<file path="src/rtl/mano_timing_decode.sv">
// Mano basic computer timing and decode stage.
// Runs the sequence counter, emits one-hot T timing and one-hot D opcode decode.
//
// Ports:
//   clk     - system clock, rising edge
//   rst_n   - synchronous active-low reset
//   start   - leave HALTED and begin at T0
//   halt    - stop sequencing (HLT)
//   sc_clr  - end of instruction, SC returns to 0
//   instr   - instruction word, opcode/indirect latched during T1
//   T       - one-hot timing, T[k] = (sc == k) & run
//   D       - one-hot decode of the latched opcode
//   I       - latched indirect bit
//   sc      - raw sequence counter
//   run     - sequencing active (S flip-flop)
module mano_timing_decode #(
    parameter int SC_W    = 3,
    parameter int OPC_LSB = 12,
    parameter int I_BIT   = 15
) (
    input  logic                 clk,
    input  logic                 rst_n,
    input  logic                 start,
    input  logic                 halt,
    input  logic                 sc_clr,
    input  logic [15:0]          instr,
    output logic [2**SC_W-1:0]   T,
    output logic [7:0]           D,
    output logic                 I,
    output logic [SC_W-1:0]      sc,
    output logic                 run
);

    typedef enum logic {
        HALTED = 1'b0,
        RUN    = 1'b1
    } state_t;

    state_t          state_q, state_d;
    logic [SC_W-1:0] sc_q, sc_d;
    logic [2:0]      opc_q, opc_d;
    logic            i_q, i_d;

    always_ff @(posedge clk) begin
        if (!rst_n) begin
            state_q <= HALTED;
            sc_q    <= '0;
            opc_q   <= '0;
            i_q     <= 1'b0;
        end else begin
            state_q <= state_d;
            sc_q    <= sc_d;
            opc_q   <= opc_d;
            i_q     <= i_d;
        end
    end

    always_comb begin
        state_d = state_q;
        sc_d    = sc_q;
        opc_d   = opc_q;
        i_d     = i_q;
        unique case (state_q)
            HALTED: begin
                sc_d = '0;
                if (start) begin
                    state_d = RUN;
                end
            end
            RUN: begin
                if (halt) begin
                    state_d = HALTED;
                    sc_d    = '0;
                end else begin
                    // Fetch latch at T1; a concurrent sc_clr must not block it
                    if (sc_q == SC_W'(1)) begin
                        opc_d = instr[OPC_LSB+2:OPC_LSB];
                        i_d   = instr[I_BIT];
                    end
                    if (sc_clr) begin
                        sc_d = '0;
                    end else begin
                        sc_d = sc_q + 1'b1;
                    end
                end
            end
            default: begin
                state_d = HALTED;
                sc_d    = '0;
            end
        endcase
    end

    always_comb begin
        T = '0;
        if (state_q == RUN) begin
            T[sc_q] = 1'b1;
        end
    end

    always_comb begin
        D        = '0;
        D[opc_q] = 1'b1;
    end

    assign I   = i_q;
    assign sc  = sc_q;
    assign run = (state_q == RUN);

endmodule

</file>
<file path="config.mk">
export PLATFORM = asap7
export DESIGN_NAME = mano_timing_decode
export DESIGN_NICKNAME = d
export VERILOG_FILES = /design/src/rtl/mano_timing_decode.sv
export SDC_FILE = /design/constraint.sdc
export NUM_CORES = 1
export LEC_CHECK = 0
export BUFFER_PORTS_ARGS = -buffer_cell BUFx3_ASAP7_75t_R
export CAP_MARGIN = 30
export CORE_MARGIN = 2
export CORE_UTILIZATION = 41
export CORNER = WC
export DETAILED_ROUTE_END_ITERATION = 7
export PLACE_DENSITY = 0.83
export SYNTH_ARGS = -nofsm -noshare
export SYNTH_HDL_FRONTEND = slang
export SYNTH_SLANG_ARGS = --single-unit
</file>
<file path="constraint.sdc">
# times in ps, capacitances in fF
create_clock -name clk -period 370 [get_ports clk]
set_clock_uncertainty 20 [all_clocks]
set_input_delay 18.5 -clock clk [delete_from_list [all_inputs] [get_ports clk]]
set_output_delay 18.5 -clock clk [all_outputs]
set_load 2 [all_outputs]
</file>
<file path="asap7_excerpts/config.mk">
# From asap7/config.mk (excerpt)
# The design's config.mk overrides what is set with ?=.
export DONT_USE_CELLS          = *x1p*_ASAP7* *xp*_ASAP7*
export DONT_USE_CELLS          += SDF* ICG*
export MIN_ROUTING_LAYER       ?= M2
export MIN_CLK_ROUTING_LAYER   ?= M4
export MAX_ROUTING_LAYER       ?= M7
</file>
<file path="asap7_excerpts/tech.lef">
# From asap7/lef/asap7_tech_1x_201209.lef (excerpt)
LAYER M2
  TYPE ROUTING ;
  DIRECTION HORIZONTAL ;
  WIDTH 0.018 ;
  PITCH 0.045 0.036 ;
END M2
LAYER M3
  TYPE ROUTING ;
  DIRECTION VERTICAL ;
  PITCH 0.036 ;
  WIDTH 0.018 ;
END M3
LAYER M4
  TYPE ROUTING ;
  DIRECTION HORIZONTAL ;
  PITCH 0.048 ;
  WIDTH 0.024 ;
END M4
LAYER M5
  TYPE ROUTING ;
  DIRECTION VERTICAL ;
  PITCH 0.048 ;
  WIDTH 0.024 ;
END M5
LAYER M6
  TYPE ROUTING ;
  DIRECTION HORIZONTAL ;
  PITCH 0.064 ;
  WIDTH 0.032 ;
END M6
LAYER M7
  TYPE ROUTING ;
  DIRECTION VERTICAL ;
  PITCH 0.064 ;
  WIDTH 0.032 ;
  TYPE ROUTING ;
  DIRECTION VERTICAL ;
END M7
# From asap7/lef/asap7sc7p5t_28_R_1x_220121a.lef (excerpt)
SITE asap7sc7p5t
  CLASS CORE ;
  SIZE 0.054 BY 0.270 ;
END asap7sc7p5t
</file>
<file path="asap7_excerpts/setRC.tcl">
# From asap7/setRC.tcl (excerpt)
# kohm/um and fF/um, for estimates until the routed wires are extracted.
set_layer_rc -layer M2 -resistance 4.62311E-02 -capacitance 1.84542E-01
set_layer_rc -layer M3 -resistance 3.63251E-02 -capacitance 1.53955E-01
set_layer_rc -layer M4 -resistance 2.03083E-02 -capacitance 1.89434E-01
set_layer_rc -layer M5 -resistance 1.93005E-02 -capacitance 1.71593E-01
set_layer_rc -layer M6 -resistance 1.18619E-02 -capacitance 1.76146E-01
set_layer_rc -layer M7 -resistance 1.25311E-02 -capacitance 1.47030E-01
set_wire_rc -signal -resistance 3.23151E-02 -capacitance 1.73323E-01
set_wire_rc -clock -resistance 5.13971E-02 -capacitance 1.44549E-01
</file>
<file path="asap7_excerpts/cells.lib">
/* Parts of the Liberty data used for synthesis and timing (excerpt, values as in the source). It
   holds, for a selection of cell families, the type with the most instances after synthesis (run
   1). Some cells of the worst setup path after layout (run 1) are included. Some of that path's
   arcs have their delay table, with only the index points near the path's slews and loads. Further
   tables are examples, with their first few index points only. All files have the units and
   conditions of the first. Everything else is left out. */
/* asap7/lib/NLDM/asap7sc7p5t_INVBUF_RVT_SS_nldm_220122.lib.gz */
library (asap7sc7p5t_INVBUF_RVT_SS_nldm_211120) {
  delay_model : table_lookup;
  capacitive_load_unit (1,ff);
  leakage_power_unit : "1pW";
  time_unit : "1ps";
  voltage_unit : "1V";
  nom_temperature : 100;
  nom_voltage : 0.63;
  operating_conditions (PVT_0P63V_100C) {
    process : 1;
    temperature : 100;
    voltage : 0.63;
  }
  lu_table_template (delay_template_7x7_x1) {
    variable_1 : input_net_transition;
    variable_2 : total_output_net_capacitance;
  }
  cell (BUFx3_ASAP7_75t_R) {
    area : 0.08748;
    pin (Y) {
      direction : output;
      function : "A";
      timing () {
        related_pin : "A";
        timing_sense : positive_unate;
        timing_type : combinational;
        cell_rise (delay_template_7x7_x1) {
          index_1 ("20, 40, 80");
          index_2 ("1.44, 2.88");
          values ( \
            "27.1431, 30.8771", \
            "33.8486, 37.6256", \
            "43.5504, 47.4832" \
          );
        }
      }
    }
    pin (A) {
      direction : input;
      capacitance : 0.587707;
    }
  }
  cell (INVx1_ASAP7_75t_R) {
    area : 0.04374;
    leakage_power () {
      value : 707.158;
    }
    pin (Y) {
      direction : output;
      function : "!A";
      timing () {
        related_pin : "A";
        timing_sense : negative_unate;
        timing_type : combinational;
        cell_rise (delay_template_7x7_x1) {
          index_1 ("40, 80, 160, 320");
          index_2 ("0.72, 1.44");
          values ( \
            "20.1677, 26.8262", \
            "26.7299, 36.0015", \
            "35.0102, 47.861", \
            "45.5214, 63.2034" \
          );
        }
      }
    }
    pin (A) {
      direction : input;
      capacitance : 0.578766;
    }
  }
}
/* asap7/lib/NLDM/asap7sc7p5t_SEQ_RVT_SS_nldm_220123.lib */
library (asap7sc7p5t_SEQ_RVT_SS_nldm_220123) {
  lu_table_template (delay_template_7x7) {
    variable_1 : input_net_transition;
    variable_2 : total_output_net_capacitance;
  }
  power_lut_template (passive_power_template_7x1) {
    variable_1 : input_transition_time;
  }
  cell (DFFHQNx1_ASAP7_75t_R) {
    area : 0.2916;
    leakage_power () {
      value : 3148.24;
    }
    pin (QN) {
      direction : output;
      function : "IQN";
      timing () {
        related_pin : "CLK";
        timing_sense : non_unate;
        timing_type : rising_edge;
        cell_fall (delay_template_7x7) {
          index_1 ("20, 40, 80");
          index_2 ("5.76, 11.52, 23.04");
          values ( \
            "114.813, 145.952, 203.077", \
            "121.647, 152.842, 209.916", \
            "132.27, 163.476, 220.554" \
          );
        }
      }
    }
    pin (CLK) {
      direction : input;
      capacitance : 0.446638;
      internal_power () {
        when : "(!D * !QN)";
        fall_power (passive_power_template_7x1) {
          index_1 ("5, 10");
          values ( \
            "0.451302, 0.449199" \
          );
        }
      }
    }
    pin (D) {
      direction : input;
      capacitance : 0.524726;
    }
    ff (IQN,IQNN) {
      clocked_on : "CLK";
      next_state : "!D";
    }
  }
}
/* asap7/lib/NLDM/asap7sc7p5t_SIMPLE_RVT_SS_nldm_211120.lib.gz */
library (asap7sc7p5t_SIMPLE_RVT_SS_nldm_211120) {
  lu_table_template (delay_template_7x7_x1) {
    variable_1 : input_net_transition;
    variable_2 : total_output_net_capacitance;
  }
  power_lut_template (power_template_7x7_x1) {
    variable_1 : input_transition_time;
    variable_2 : total_output_net_capacitance;
  }
  cell (AND3x1_ASAP7_75t_R) {
    area : 0.08748;
    leakage_power () {
      value : 1507.8;
    }
    pin (Y) {
      direction : output;
      function : "(A * B * C)";
      timing () {
        related_pin : "C";
        timing_sense : positive_unate;
        timing_type : combinational;
        cell_rise (delay_template_7x7_x1) {
          index_1 ("10, 20, 40");
          index_2 ("0.72, 1.44");
          values ( \
            "35.3801, 41.2775", \
            "37.4584, 43.3285", \
            "41.2338, 47.1267" \
          );
        }
      }
      internal_power () {
        related_pin : "C";
        rise_power (power_template_7x7_x1) {
          index_1 ("5, 10, 20");
          index_2 ("0.72, 1.44");
          values ( \
            "0.080771, 0.0837725", \
            "0.0788434, 0.0817782", \
            "0.0761583, 0.0789073" \
          );
        }
      }
    }
    pin (A) {
      direction : input;
      capacitance : 0.548668;
    }
    pin (B) {
      direction : input;
      capacitance : 0.511133;
    }
    pin (C) {
      direction : input;
      capacitance : 0.510343;
    }
  }
}
</file>
# == Yosys cells after proc, flatten, opt, wreduce, memory -nomap -nowiden ==
# Cells that the tools add are included.
# word_totals
reg_bits,8
inputBits,21
out_inout_bits,21
wordCells,26
# op_classes
add_sub_neg,1
n_lt_le_gt_ge,4
eq_ne,1
mux,11
bitwise_logic,2
n_reduce_logical,3
# op_table
cell,n
$lt 3x4->1 const B,2
$mux 8,1
$demux 1 s3,2
$ge 3x1->1 const B,2
$mux 3,2
$pmux 3 s2,1
$mux 1,4
$add 3x1->3 const B,1
$eq 3x1->1 const B,1
$reduce_and 3->1,1
$logic_and 1x1->1,2
$not 1->1,2
$pmux 1 s2,1

# == Depth between registers and ports, before layout ==
# Gate-level depths: netlist (run 1).
# depth
depth_word,5
mapped_depth,5
mapped_depth_nobuf,3

# == Worst setup path before layout (run 1) ==
# Ideal clock, no wire load.
# synth_path
path_type,register -> register
from,register sc_q[1] (netlist: sc[1])
to,register opc_q[1]
setup_ps,26.9
t_arrival_ps,269.1
required_ps,323.1
slack_ps,54.0
stages_incl_launch_ff,5
n_path_buf,2
period_less_slack_ps,316.0
cell_sequence,DFFHQNx1 BUFx2 AND4x1 OA211x2 BUFx6f
# synth_via
elab_chain_len,2
# synth_lines
item,line_no,source
start: declaration,40,"logic [SC_W-1:0] sc_q, sc_d;"
start signal: assignment,47,sc_q <= '0;
start signal: assignment,52,sc_q <= sc_d;
$eq 3x1->1,76,if (sc_q == SC_W'(1)) begin
$reduce_and 3->1 (no line),--,
end signal: assignment,53,opc_q <= opc_d;
end: declaration,41,"logic [2:0] opc_q, opc_d;"
# No other way between the ends.
# A chain may end at the register's enable or synchronous reset.

# == Final worst setup path (run 1) ==
# layout_path
from,register state_q (netlist: run)
to,output port T[2]
# layout_via
elab_chain_len,1
# layout_lines
item,line_no,source
start: declaration,39,"state_t state_q, state_d;"
start signal: assignment,51,state_q <= state_d;
$mux 8,96,if (state_q == RUN) begin
end: declaration,27,"output logic [2**SC_W-1:0] T,"
# No other way between the ends.

# == Use of the excerpt's cells after synthesis (run 1) ==
# synth_cells_by_type
cell,n,total_area_um2
AND3x1,15,1.312
INVx1,11,0.481
DFFHQNx1,8,2.333
BUFx3,1,0.087
types not in the excerpt (13),32,3.412
total,67,7.625

# == Cell delays on the worst setup path of the routed design (run 1) ==
# Loads are pin plus wire capacitance. Wire resistance can move a delay away from a plain table lookup.
# layout_launch
path_type,register -> output
launch_clock_arrival_ps,54.3
# layout_arcs
cell,arc,edges,input_wire_delay_ps,input_transition_ps,output_load_fF,cell_delay_ps
DFFHQNx1,CLK to QN,rise to fall,0.0,23.6,6.66,120.6
INVx1,A to Y,fall to rise,0.9,92.9,1.15,33.8
AND2x2,A to Y,rise to rise,0.1,41.0,1.76,38.6
AND3x1,C to Y,rise to rise,0.1,22.8,0.60,37.0
BUFx3,A to Y,rise to rise,0.0,21.0,2.36,29.7
# layout_path_end
t_arrival_ps,315.6
required_ps,331.5
slack_ps,15.9

==> results of run 1 <==
==> stage by stage <==
step | cells | area, sq um | hold WS, ps | util
floorplan | 67 | 7.63 | 9.43 | -
global placement | 120 | 10.2 | 40.8 | 0.599
detailed placement | 120 | 10.2 | 41.8 | 0.599
CTS | 126 | 10.7 | 17.7 | 0.625
global route | 127 | 10.7 | 17.5 | 0.629
finish | 127 | 10.7 | 18.7 | 0.629
==> critical path, stage by stage (launching register included) <==
cell and delay (ps):
DFFHQNx1 121, INVx1 34, AND2x2 39, AND3x1 37, BUFx3 30
==> power groups by stage <==
stage	registers [mW]	logic, mW	clock network, mW
4_1_cts	0.0212	0.00532	0.0131
3_5_place_dp	0.0218	0.00483	0
5_1_grt	0.0212	0.00552	0.0141
3_3_place_gp	0.0218	0.00476	0
2_1_floorplan	0.0213	0.00285	0
6_report	0.0212	0.00528	0.0130
==> metal layers <==
metal	GRT usage	vias to the layer above	routed length, microns
M4	0.0336	18	30
M7	0	-	0
M2	0.0539	324	57
M1	-	285	-
M5	0.0158	0	13
M3	0.0716	39	91
M6	0	0	0
==> kinds of logic after synthesis <==
logic type / count (synthesis) / share of synthesized area
AOI/OAI and AO/OA: 6 / 0.0841
buffers and inverters: 21 / 0.205
xor gates and xnor gates: 1 / 0.0210
and+or+nand+nor: 31 / 0.384
DFF: 8 / 0.306
==> repair_timing <==
item | 4_1_cts | 5_1_grt
setup buffers | 0 | 1
endpoints found under the hold margin | 2 | 0
setup endpoints to repair | 0 | 2
hold buffers | 3 | 0
==> sequential cells by signal, summed over array words and instances, names as in the netlist <==
| register | flops |
|---|---|
| I | 1 |
| opc_q | 3 |
| run | 1 |
| sc | 3 |
==> cell type report <==
type                       count  area (sq um)  area share
tap                           30         0.875      0.0815
sequential                     8          2.33       0.217
clock buffer                   3         0.219      0.0204
inverter                      13         0.598      0.0557
multi-input combinational     38          3.73       0.348
timing repair buffer          35          2.97       0.277
==> placed cells by master, fill, tap and decap left out <==
master	instances
OA211x2	4
INVx1	11
NAND2x2	1
OR3x1	2
OR5x1	4
NOR2x1	2
INVx2	2
AND4x1	1
AO21x1	2
OR4x1	2
BUFx3	29
BUFx2	9
XOR2x2	1
AND3x1	15
DFFHQNx1	8
AND2x2	4
==> how the worst max path moves through the flow <==
stage | startpoint | endpoint | slack, ps | depth (start not counted)
2_1_floorplan | sc[1] | opc_q[1] | 54 | 4
3_3_place_gp | run | I | 54 | 3
3_5_place_dp | run | opc_q[2] | 54 | 3
4_1_cts | sc[1] | T[6] | 6 | 4
5_1_grt | run | T[2] | 3 | 4
6_report | run | T[2] | 16 | 4
==> results.cfg, run 1 <==
[status]
outcome = completed

[sta]
setup_tns_ps = 0
clock.fmax_ghz = 2.82
hold_viol_final = 0
setup_violations = 0
worstMarginPinSlew_ps = 128
fin_crit_ps = 354
rsz0062_at_grt = no
fin_crit_sh = 0.957
setup_ws_ps = 15.9
finalMaxSlewViolations = 0
maxSlewHeadroom = 0.601

[drt]
drt_pre_antenna_iters = 2
drtIter0Drc = 34
vias = 666
drcViolationCount = 0
finalWirelength_microns = 193
avgViaCountPerCell = 5.24
wl_per_cell_microns = 1.52
ant_nets = 0

[run]
drv_cap = 0

[power_and_ir_drop]
power_density_mw_per_mm2 = 3680
combPwrFrac = 0.134
switching_power_mw = 0.00914
pwr-share-seq = 0.536
ir_worst_vdd_mv = 0.818
intPower_mw = 0.0302
power.total_mw = 0.0395
p_sw_frac = 0.231
p_leak_nw = 178
p_clk_frac = 0.330

[cells_and_area]
nets = 120
fill_cells = 97
drive_gt1_frac = 0.515
n_antenna_cell = 0
syn2layout_area_growth_pct = 40.7

[worst_setup_path]
crit_path_start_kind = flip-flop
r2r_setup_slack_ps = 52
worstPathRequired_ps = 332
r2r_start = sc[2]
path_class = flip-flop to primary output
end_kind = primary output
critical_path_arrival_ps = 316
rr_worst_depth = 3
cp_max_fo = 10
r2r_end = opc_q[1]

[clock_network]
htreeDepth = 1
cts_tree = done
cts-root-buf = BUFx2
cts_resized = 0
cts_buffers = 3
cts_buffer_depth = 2
clk_pin_slew_ps = 24
clock_latency_ps = 54
cts_sinks = 8

[synth]
syn_area_per_cell_sq_um = 0.114
yosysTopAreaCell = DFFHQNx1
yosys_warnings = 1
synth_most_common_cell = AND3x1
ys_seq_area_frac = 0.306
synth_seq_cells = 8
ys_types = 17
syn-cell-area_sq_um = 7.63
syn_inst = 67
synthFlopType = DFFHQNx1
ys_async_sr_fraction = 0
yosys-top-cells-count = 15 x AND3x1, 11 x INVx1, 8 x DFFHQNx1, 5 x BUFx6f
yosys.area.top_type_share = 0.306
synthTopCellsByArea = DFFHQNx1 31%, AND3x1 17%, BUFx6f 9.6%
syn-num-nets = 88

[die]
die_area_sq_um = 69.1
pin_count = 42
die_y_microns = 8.31
start_util = 0.447
coreArea_sq_um = 17.1
row_count = 15
die_x_microns = 8.31

[place]
pre_cts_ws_ps = 53.7
gp_congestion = 0.523
io_buffers = 29
dp_hpwl_microns = 166

[hold_path]
worstHoldEndpoint = sc[2]
hold_depth = 4
min_from = halt
hp-class = input pin to flip-flop

[global_routing]
grt_pass1_vias = 678
grt_max_degree = 11
grt_pass1_wl_microns = 306
grt_overflow = 0
grtUsageTotal = 0.0355
Note: power is estimated with default switching activity, not from simulation.
==> run 2, diff against run 1 <==
--- a/config.mk
+++ b/config.mk
@@ -5,13 +5,14 @@
 export SDC_FILE = /design/constraint.sdc
 export NUM_CORES = 1
 export LEC_CHECK = 0
+export ABC_AREA = 1
 export BUFFER_PORTS_ARGS = -buffer_cell BUFx3_ASAP7_75t_R
 export CAP_MARGIN = 30
 export CORE_MARGIN = 2
-export CORE_UTILIZATION = 41
+export CORE_UTILIZATION = 42
 export CORNER = WC
 export DETAILED_ROUTE_END_ITERATION = 7
-export PLACE_DENSITY = 0.83
+export PLACE_DENSITY = 0.84
 export SYNTH_ARGS = -nofsm -noshare
 export SYNTH_HDL_FRONTEND = slang
 export SYNTH_SLANG_ARGS = --single-unit
==> results.cfg, run 2 <==
[status]
outcome = completed

[clock_network]
htreeDepth = 1
cts-root-buf = BUFx2
cts_buffers = 3
hold_buffers = 17
clk_pin_slew_ps = 22
cts_buffer_depth = 2
cts_resized = 0
cts_tree = done
clock_latency_ps = 56
cts_setup_buffers = 0
cts_sinks = 8

[cells_and_area]
layout_common_cells = 29 x BUFx3, 21 x BUFx2, 18 x AND3x1
fin_util = 0.722
nets = 135
fill_cells = 89
drive_gt1_frac = 0.598
n_antenna_cell = 0
layout_commonest_cell = BUFx3
fin_area_sq_um = 12.5
syn2layout_area_growth_pct = 58.0

[place]
io_buffers = 29
pre_cts_ws_ps = 54.6
placed_area_sq_um = 11.0
gp_congestion = 0.503
dp_hpwl_microns = 153

[global_routing]
grt_max_degree = 9
grt_overflow = 0
grtUsageTotal = 0.0365
grt_pass1_wl_microns = 317
grt_pass1_vias = 726

[worst_setup_path]
end_kind = flip-flop
rr_worst_depth = 6
endpoint = opc_q[1]
critical_path_arrival_ps = 376
timing.critical_path.from = sc[0]
cp_max_fo = 8
r2r_end = opc_q[1]
worstPathRequired_ps = 389
r2r_start = sc[0]
crit_path_start_kind = flip-flop
path_class = flip-flop to flip-flop
r2r_setup_slack_ps = 13

[synth]
synthFlopType = DFFHQNx1
synth_seq_cells = 8
yosysTopAreaCell = DFFHQNx1
synth_simple_gate_area_share = 0.510
synth_comb_area_leader = simple AND/OR/NAND/NOR gates
ys_seq_area_frac = 0.296
synth_xor_area_frac = 0
yosys_warnings = 1
yosys.area.top_type_share = 0.296
syn-cell-area_sq_um = 7.89
syn-num-nets = 86
ys_async_sr_fraction = 0
yosys-top-cells-count = 18 x AND3x1, 8 x DFFHQNx1, 8 x INVx1, 5 x AND2x4, 5 x NOR2x2
synth_compound_area_frac = 0.0813
synth_most_common_cell = AND3x1
syn_inst = 65
synthTopCellsByArea = DFFHQNx1 30%, AND3x1 20%, AND2x4 9.2%
ys_types = 15
synthAdderAreaFrac = 0
syn_area_per_cell_sq_um = 0.121

[sta]
fin_crit_sh = 0.964
worstMarginPinSlew_ps = 107
rsz0062_at_grt = no
setup_violations = 0
finalMaxSlewViolations = 0
whs_ps = 4.44
maxSlewHeadroom = 0.665
setup_ws_ps = 13.4
setup_tns_ps = 0
fin_crit_ps = 357
hold_viol_final = 0
clock.fmax_ghz = 2.80

[power_and_ir_drop]
ir_worst_vdd_mv = 1.24
p_leak_nw = 211
power_density_mw_per_mm2 = 3400

[die]
die_y_microns = 8.33
row_count = 15
pin_count = 42
die_x_microns = 8.33
die_area_sq_um = 69.4
start_util = 0.457
coreArea_sq_um = 17.3

[run]
drv_cap = 0

[drt]
drcViolationCount = 0
drtIter0Drc = 14
drt_pre_antenna_iters = 2
ant_nets = 0
wl_per_cell_microns = 1.30
vias = 690
finalWirelength_microns = 185
avgViaCountPerCell = 4.86

[hold_path]
hp-class = input pin to flip-flop
hold_depth = 4
run 2: how the worst min path moves through the flow:
stage          slack, ps      start       end
3_5_place_dp          37  instr[15]         I
3_3_place_gp          37  instr[13]  opc_q[1]
6_report               4      rst_n  opc_q[0]
4_1_cts                1      rst_n  opc_q[0]
5_1_grt                4      rst_n  opc_q[0]
2_1_floorplan         12  instr[15]         I
run 2: per-stage QoR:
stage	total power, mW	cells
after floorplan	0.0255	65
after global placement	0.0280	122
after detailed placement	0.0281	122
after CTS	0.0428	142
after global routing	0.0440	142
final	0.0424	142
run 2: cell families (layout without fill, tap and decap cells):
family          count (synthesis)  after routing
simple gates                   37             37
buf+inv                        14             61
flops                           8              8
compound gates                  6              6
run 2: report_power, final:
| group | total [mW] | switching (mW) | internal, mW |
|---|---|---|---|
| clock | 0.0130 | 0.00654 | 0.00643 |
| combinational | 0.00819 | 0.00330 | 0.00470 |
| sequential | 0.0213 | 0.000645 | 0.0206 |
| total | 0.0424 | 0.0105 | 0.0318 |
run 2: area by class of cell:
type | count | area (sq um) | area share
Clock buffer | 3 | 0.219 | 0.0175
Multi-Input combinational cell | 43 | 4.67 | 0.374
Sequential cell | 8 | 2.33 | 0.187
Inverter | 11 | 0.525 | 0.0421
Timing Repair Buffer | 47 | 3.85 | 0.309
Tap cell | 30 | 0.875 | 0.0702
run 2: per-layer routing:
metal	vias to the layer above	wire length, microns	global-route usage
M7	-	0	0
M3	40	93	0.0775
M4	25	19	0.0250
M6	0	0	0
M2	324	54	0.0549
M1	301	-	-
M5	0	18	0.0217
run 2: critical path, stage by stage, from the launching register on:
cell and delay [ps]:
DFFHQNx1 120, NOR2x2 44, NAND3x2 57, OAI21x1 24, BUFx2 36, NOR2x2 13
BUFx2 25
==> run 3, diff against run 2 <==
--- a/config.mk
+++ b/config.mk
@@ -12,7 +12,7 @@
 export CORE_UTILIZATION = 42
 export CORNER = WC
 export DETAILED_ROUTE_END_ITERATION = 7
-export PLACE_DENSITY = 0.84
+export PLACE_DENSITY = 0.78
 export SYNTH_ARGS = -nofsm -noshare
 export SYNTH_HDL_FRONTEND = slang
 export SYNTH_SLANG_ARGS = --single-unit
==> results.cfg, run 3 (synthesis gave the netlist of run 2 again) <==
[global_routing]
grt_max_degree = 9
grt_pass1_wl_microns = 303
grt_overflow = 0
grtUsageTotal = 0.0345
grt_pass1_vias = 663

[worst_setup_path]
cpLargestDelayFamily = flip-flops
slowest_delay_ps = 121
worstPathRequired_ps = 332
rr_worst_depth = 5
timing.critical_path.from = sc[0]
end_kind = primary output
path_class = flip-flop to primary output
cp_max_fo = 6
r2r_start = run
r2r_end = opc_q[2]
crit_path_start_kind = flip-flop
cp.buffers_inverters = 2
r2r_setup_slack_ps = 41
cp_slowest_cell = DFFHQNx2
critical_path_arrival_ps = 305
path_cells = INVx2 -> NOR2x1 -> AND2x2 -> BUFx3

[clock_network]
clk_pin_slew_ps = 24
clock_latency_ps = 54
htreeDepth = 1
cts_tree = done
cts_sinks = 8
cts_setup_buffers = 0
cts_buffers = 3
cts_buffer_depth = 2
cts-root-buf = BUFx2

[cells_and_area]
n_antenna_cell = 0
layout_common_cells = 29 x BUFx3, 18 x AND3x1, 15 x BUFx2
fill_cells = 88
nets = 129
drive_gt1_frac = 0.585
syn2layout_area_growth_pct = 52.7
layout_commonest_cell = BUFx3
fin_area_sq_um = 12.0
layout.cells.non_filler = 136

[drt]
drtIter0Drc = 5
ant_nets = 0
drt_pre_antenna_iters = 2
vias = 669
avgViaCountPerCell = 4.92
finalWirelength_microns = 184
drcViolationCount = 0
wl_per_cell_microns = 1.35

[place]
post-place-cells = 122
placed_area_sq_um = 11.0
gp_congestion = 0.492
io_buffers = 29
dp_hpwl_microns = 156

[power_and_ir_drop]
ir_worst_vdd_mv = 1.62
p_leak_nw = 202
power_density_mw_per_mm2 = 3490
power.total_mw = 0.0420

[sta]
rsz0062_at_grt = no
setup_violations = 0
setup_tns_ps = 0
whs_ps = 3.08
fin_crit_sh = 0.927
finalMaxSlewViolations = 0
worstMarginPinSlew_ps = 93.6
fin_crit_ps = 343
hold_viol_final = 0
clock.fmax_ghz = 2.91
maxSlewHeadroom = 0.707

[status]
outcome = completed

[die]
coreArea_sq_um = 17.3
die_y_microns = 8.33
pin_count = 42
start_util = 0.457
die_x_microns = 8.33
die_area_sq_um = 69.4
row_count = 15

[hold_path]
worstHoldEndpoint = opc_q[1]
hold_depth = 4
hp-class = input pin to flip-flop
min_from = rst_n

[run]
drv_cap = 0
[run 3: final cells by class]
type | instances | area [sq um] | area share
multi-input combinational | 43 | 4.67 | 0.387
sequential | 8 | 2.35 | 0.195
timing repair buffer | 41 | 3.41 | 0.283
tap | 30 | 0.875 | 0.0726
clock buffer | 3 | 0.219 | 0.0182
inverter | 11 | 0.525 | 0.0436
[run 3: per-layer routing]
metal	wire, microns	share of wire	vias to the layer above	track usage
M1	-	-	288	-
M3	89	0.48	39	0.0703
M6	0	0	0	0
M2	53	0.29	318	0.0528
M4	18	0.098	24	0.0268
M7	0	0	-	0
M5	21	0.11	0	0.0199
[run 3: through the flow]
stage / utilization / setup slack (ps)
6_report: 0.697 / 26.9
2_1_floorplan: - / 76.6
5_1_grt: 0.697 / 13.4
3_5_place_dp: 0.637 / 51.2
3_3_place_gp: 0.637 / 53.5
4_1_cts: 0.696 / 15.7
[run 3: worst max path at each step]
stage / cells after the start / to
detailed placement: 4 / I
global route: 4 / T[0]
CTS: 4 / T[2]
finish: 4 / T[0]
global placement: 4 / I
floorplan: 4 / I
[run 3: power by group]
part           switching [mW]  internal (mW)  total, mW
clock network         0.00648        0.00644     0.0129
logic                 0.00320        0.00436    0.00775
registers            0.000661         0.0206     0.0213
total                  0.0103         0.0314     0.0420
[run 3: timing repair]
| item | CTS | global route |
|---|---|---|
| hold buffers | 11 | 0 |
| resized for setup | 0 | 1 |
| endpoints found under the hold margin | 6 | 0 |
| endpoints found under the setup margin | 0 | 1 |
[run 3: worst min-delay path: cells and delay by family]
family / cells / cell delay, ps
buffers and inverters: 2 / 56
AOI/OAI and AO/OA: 1 / 12
and+or+nand+nor: 1 / 11
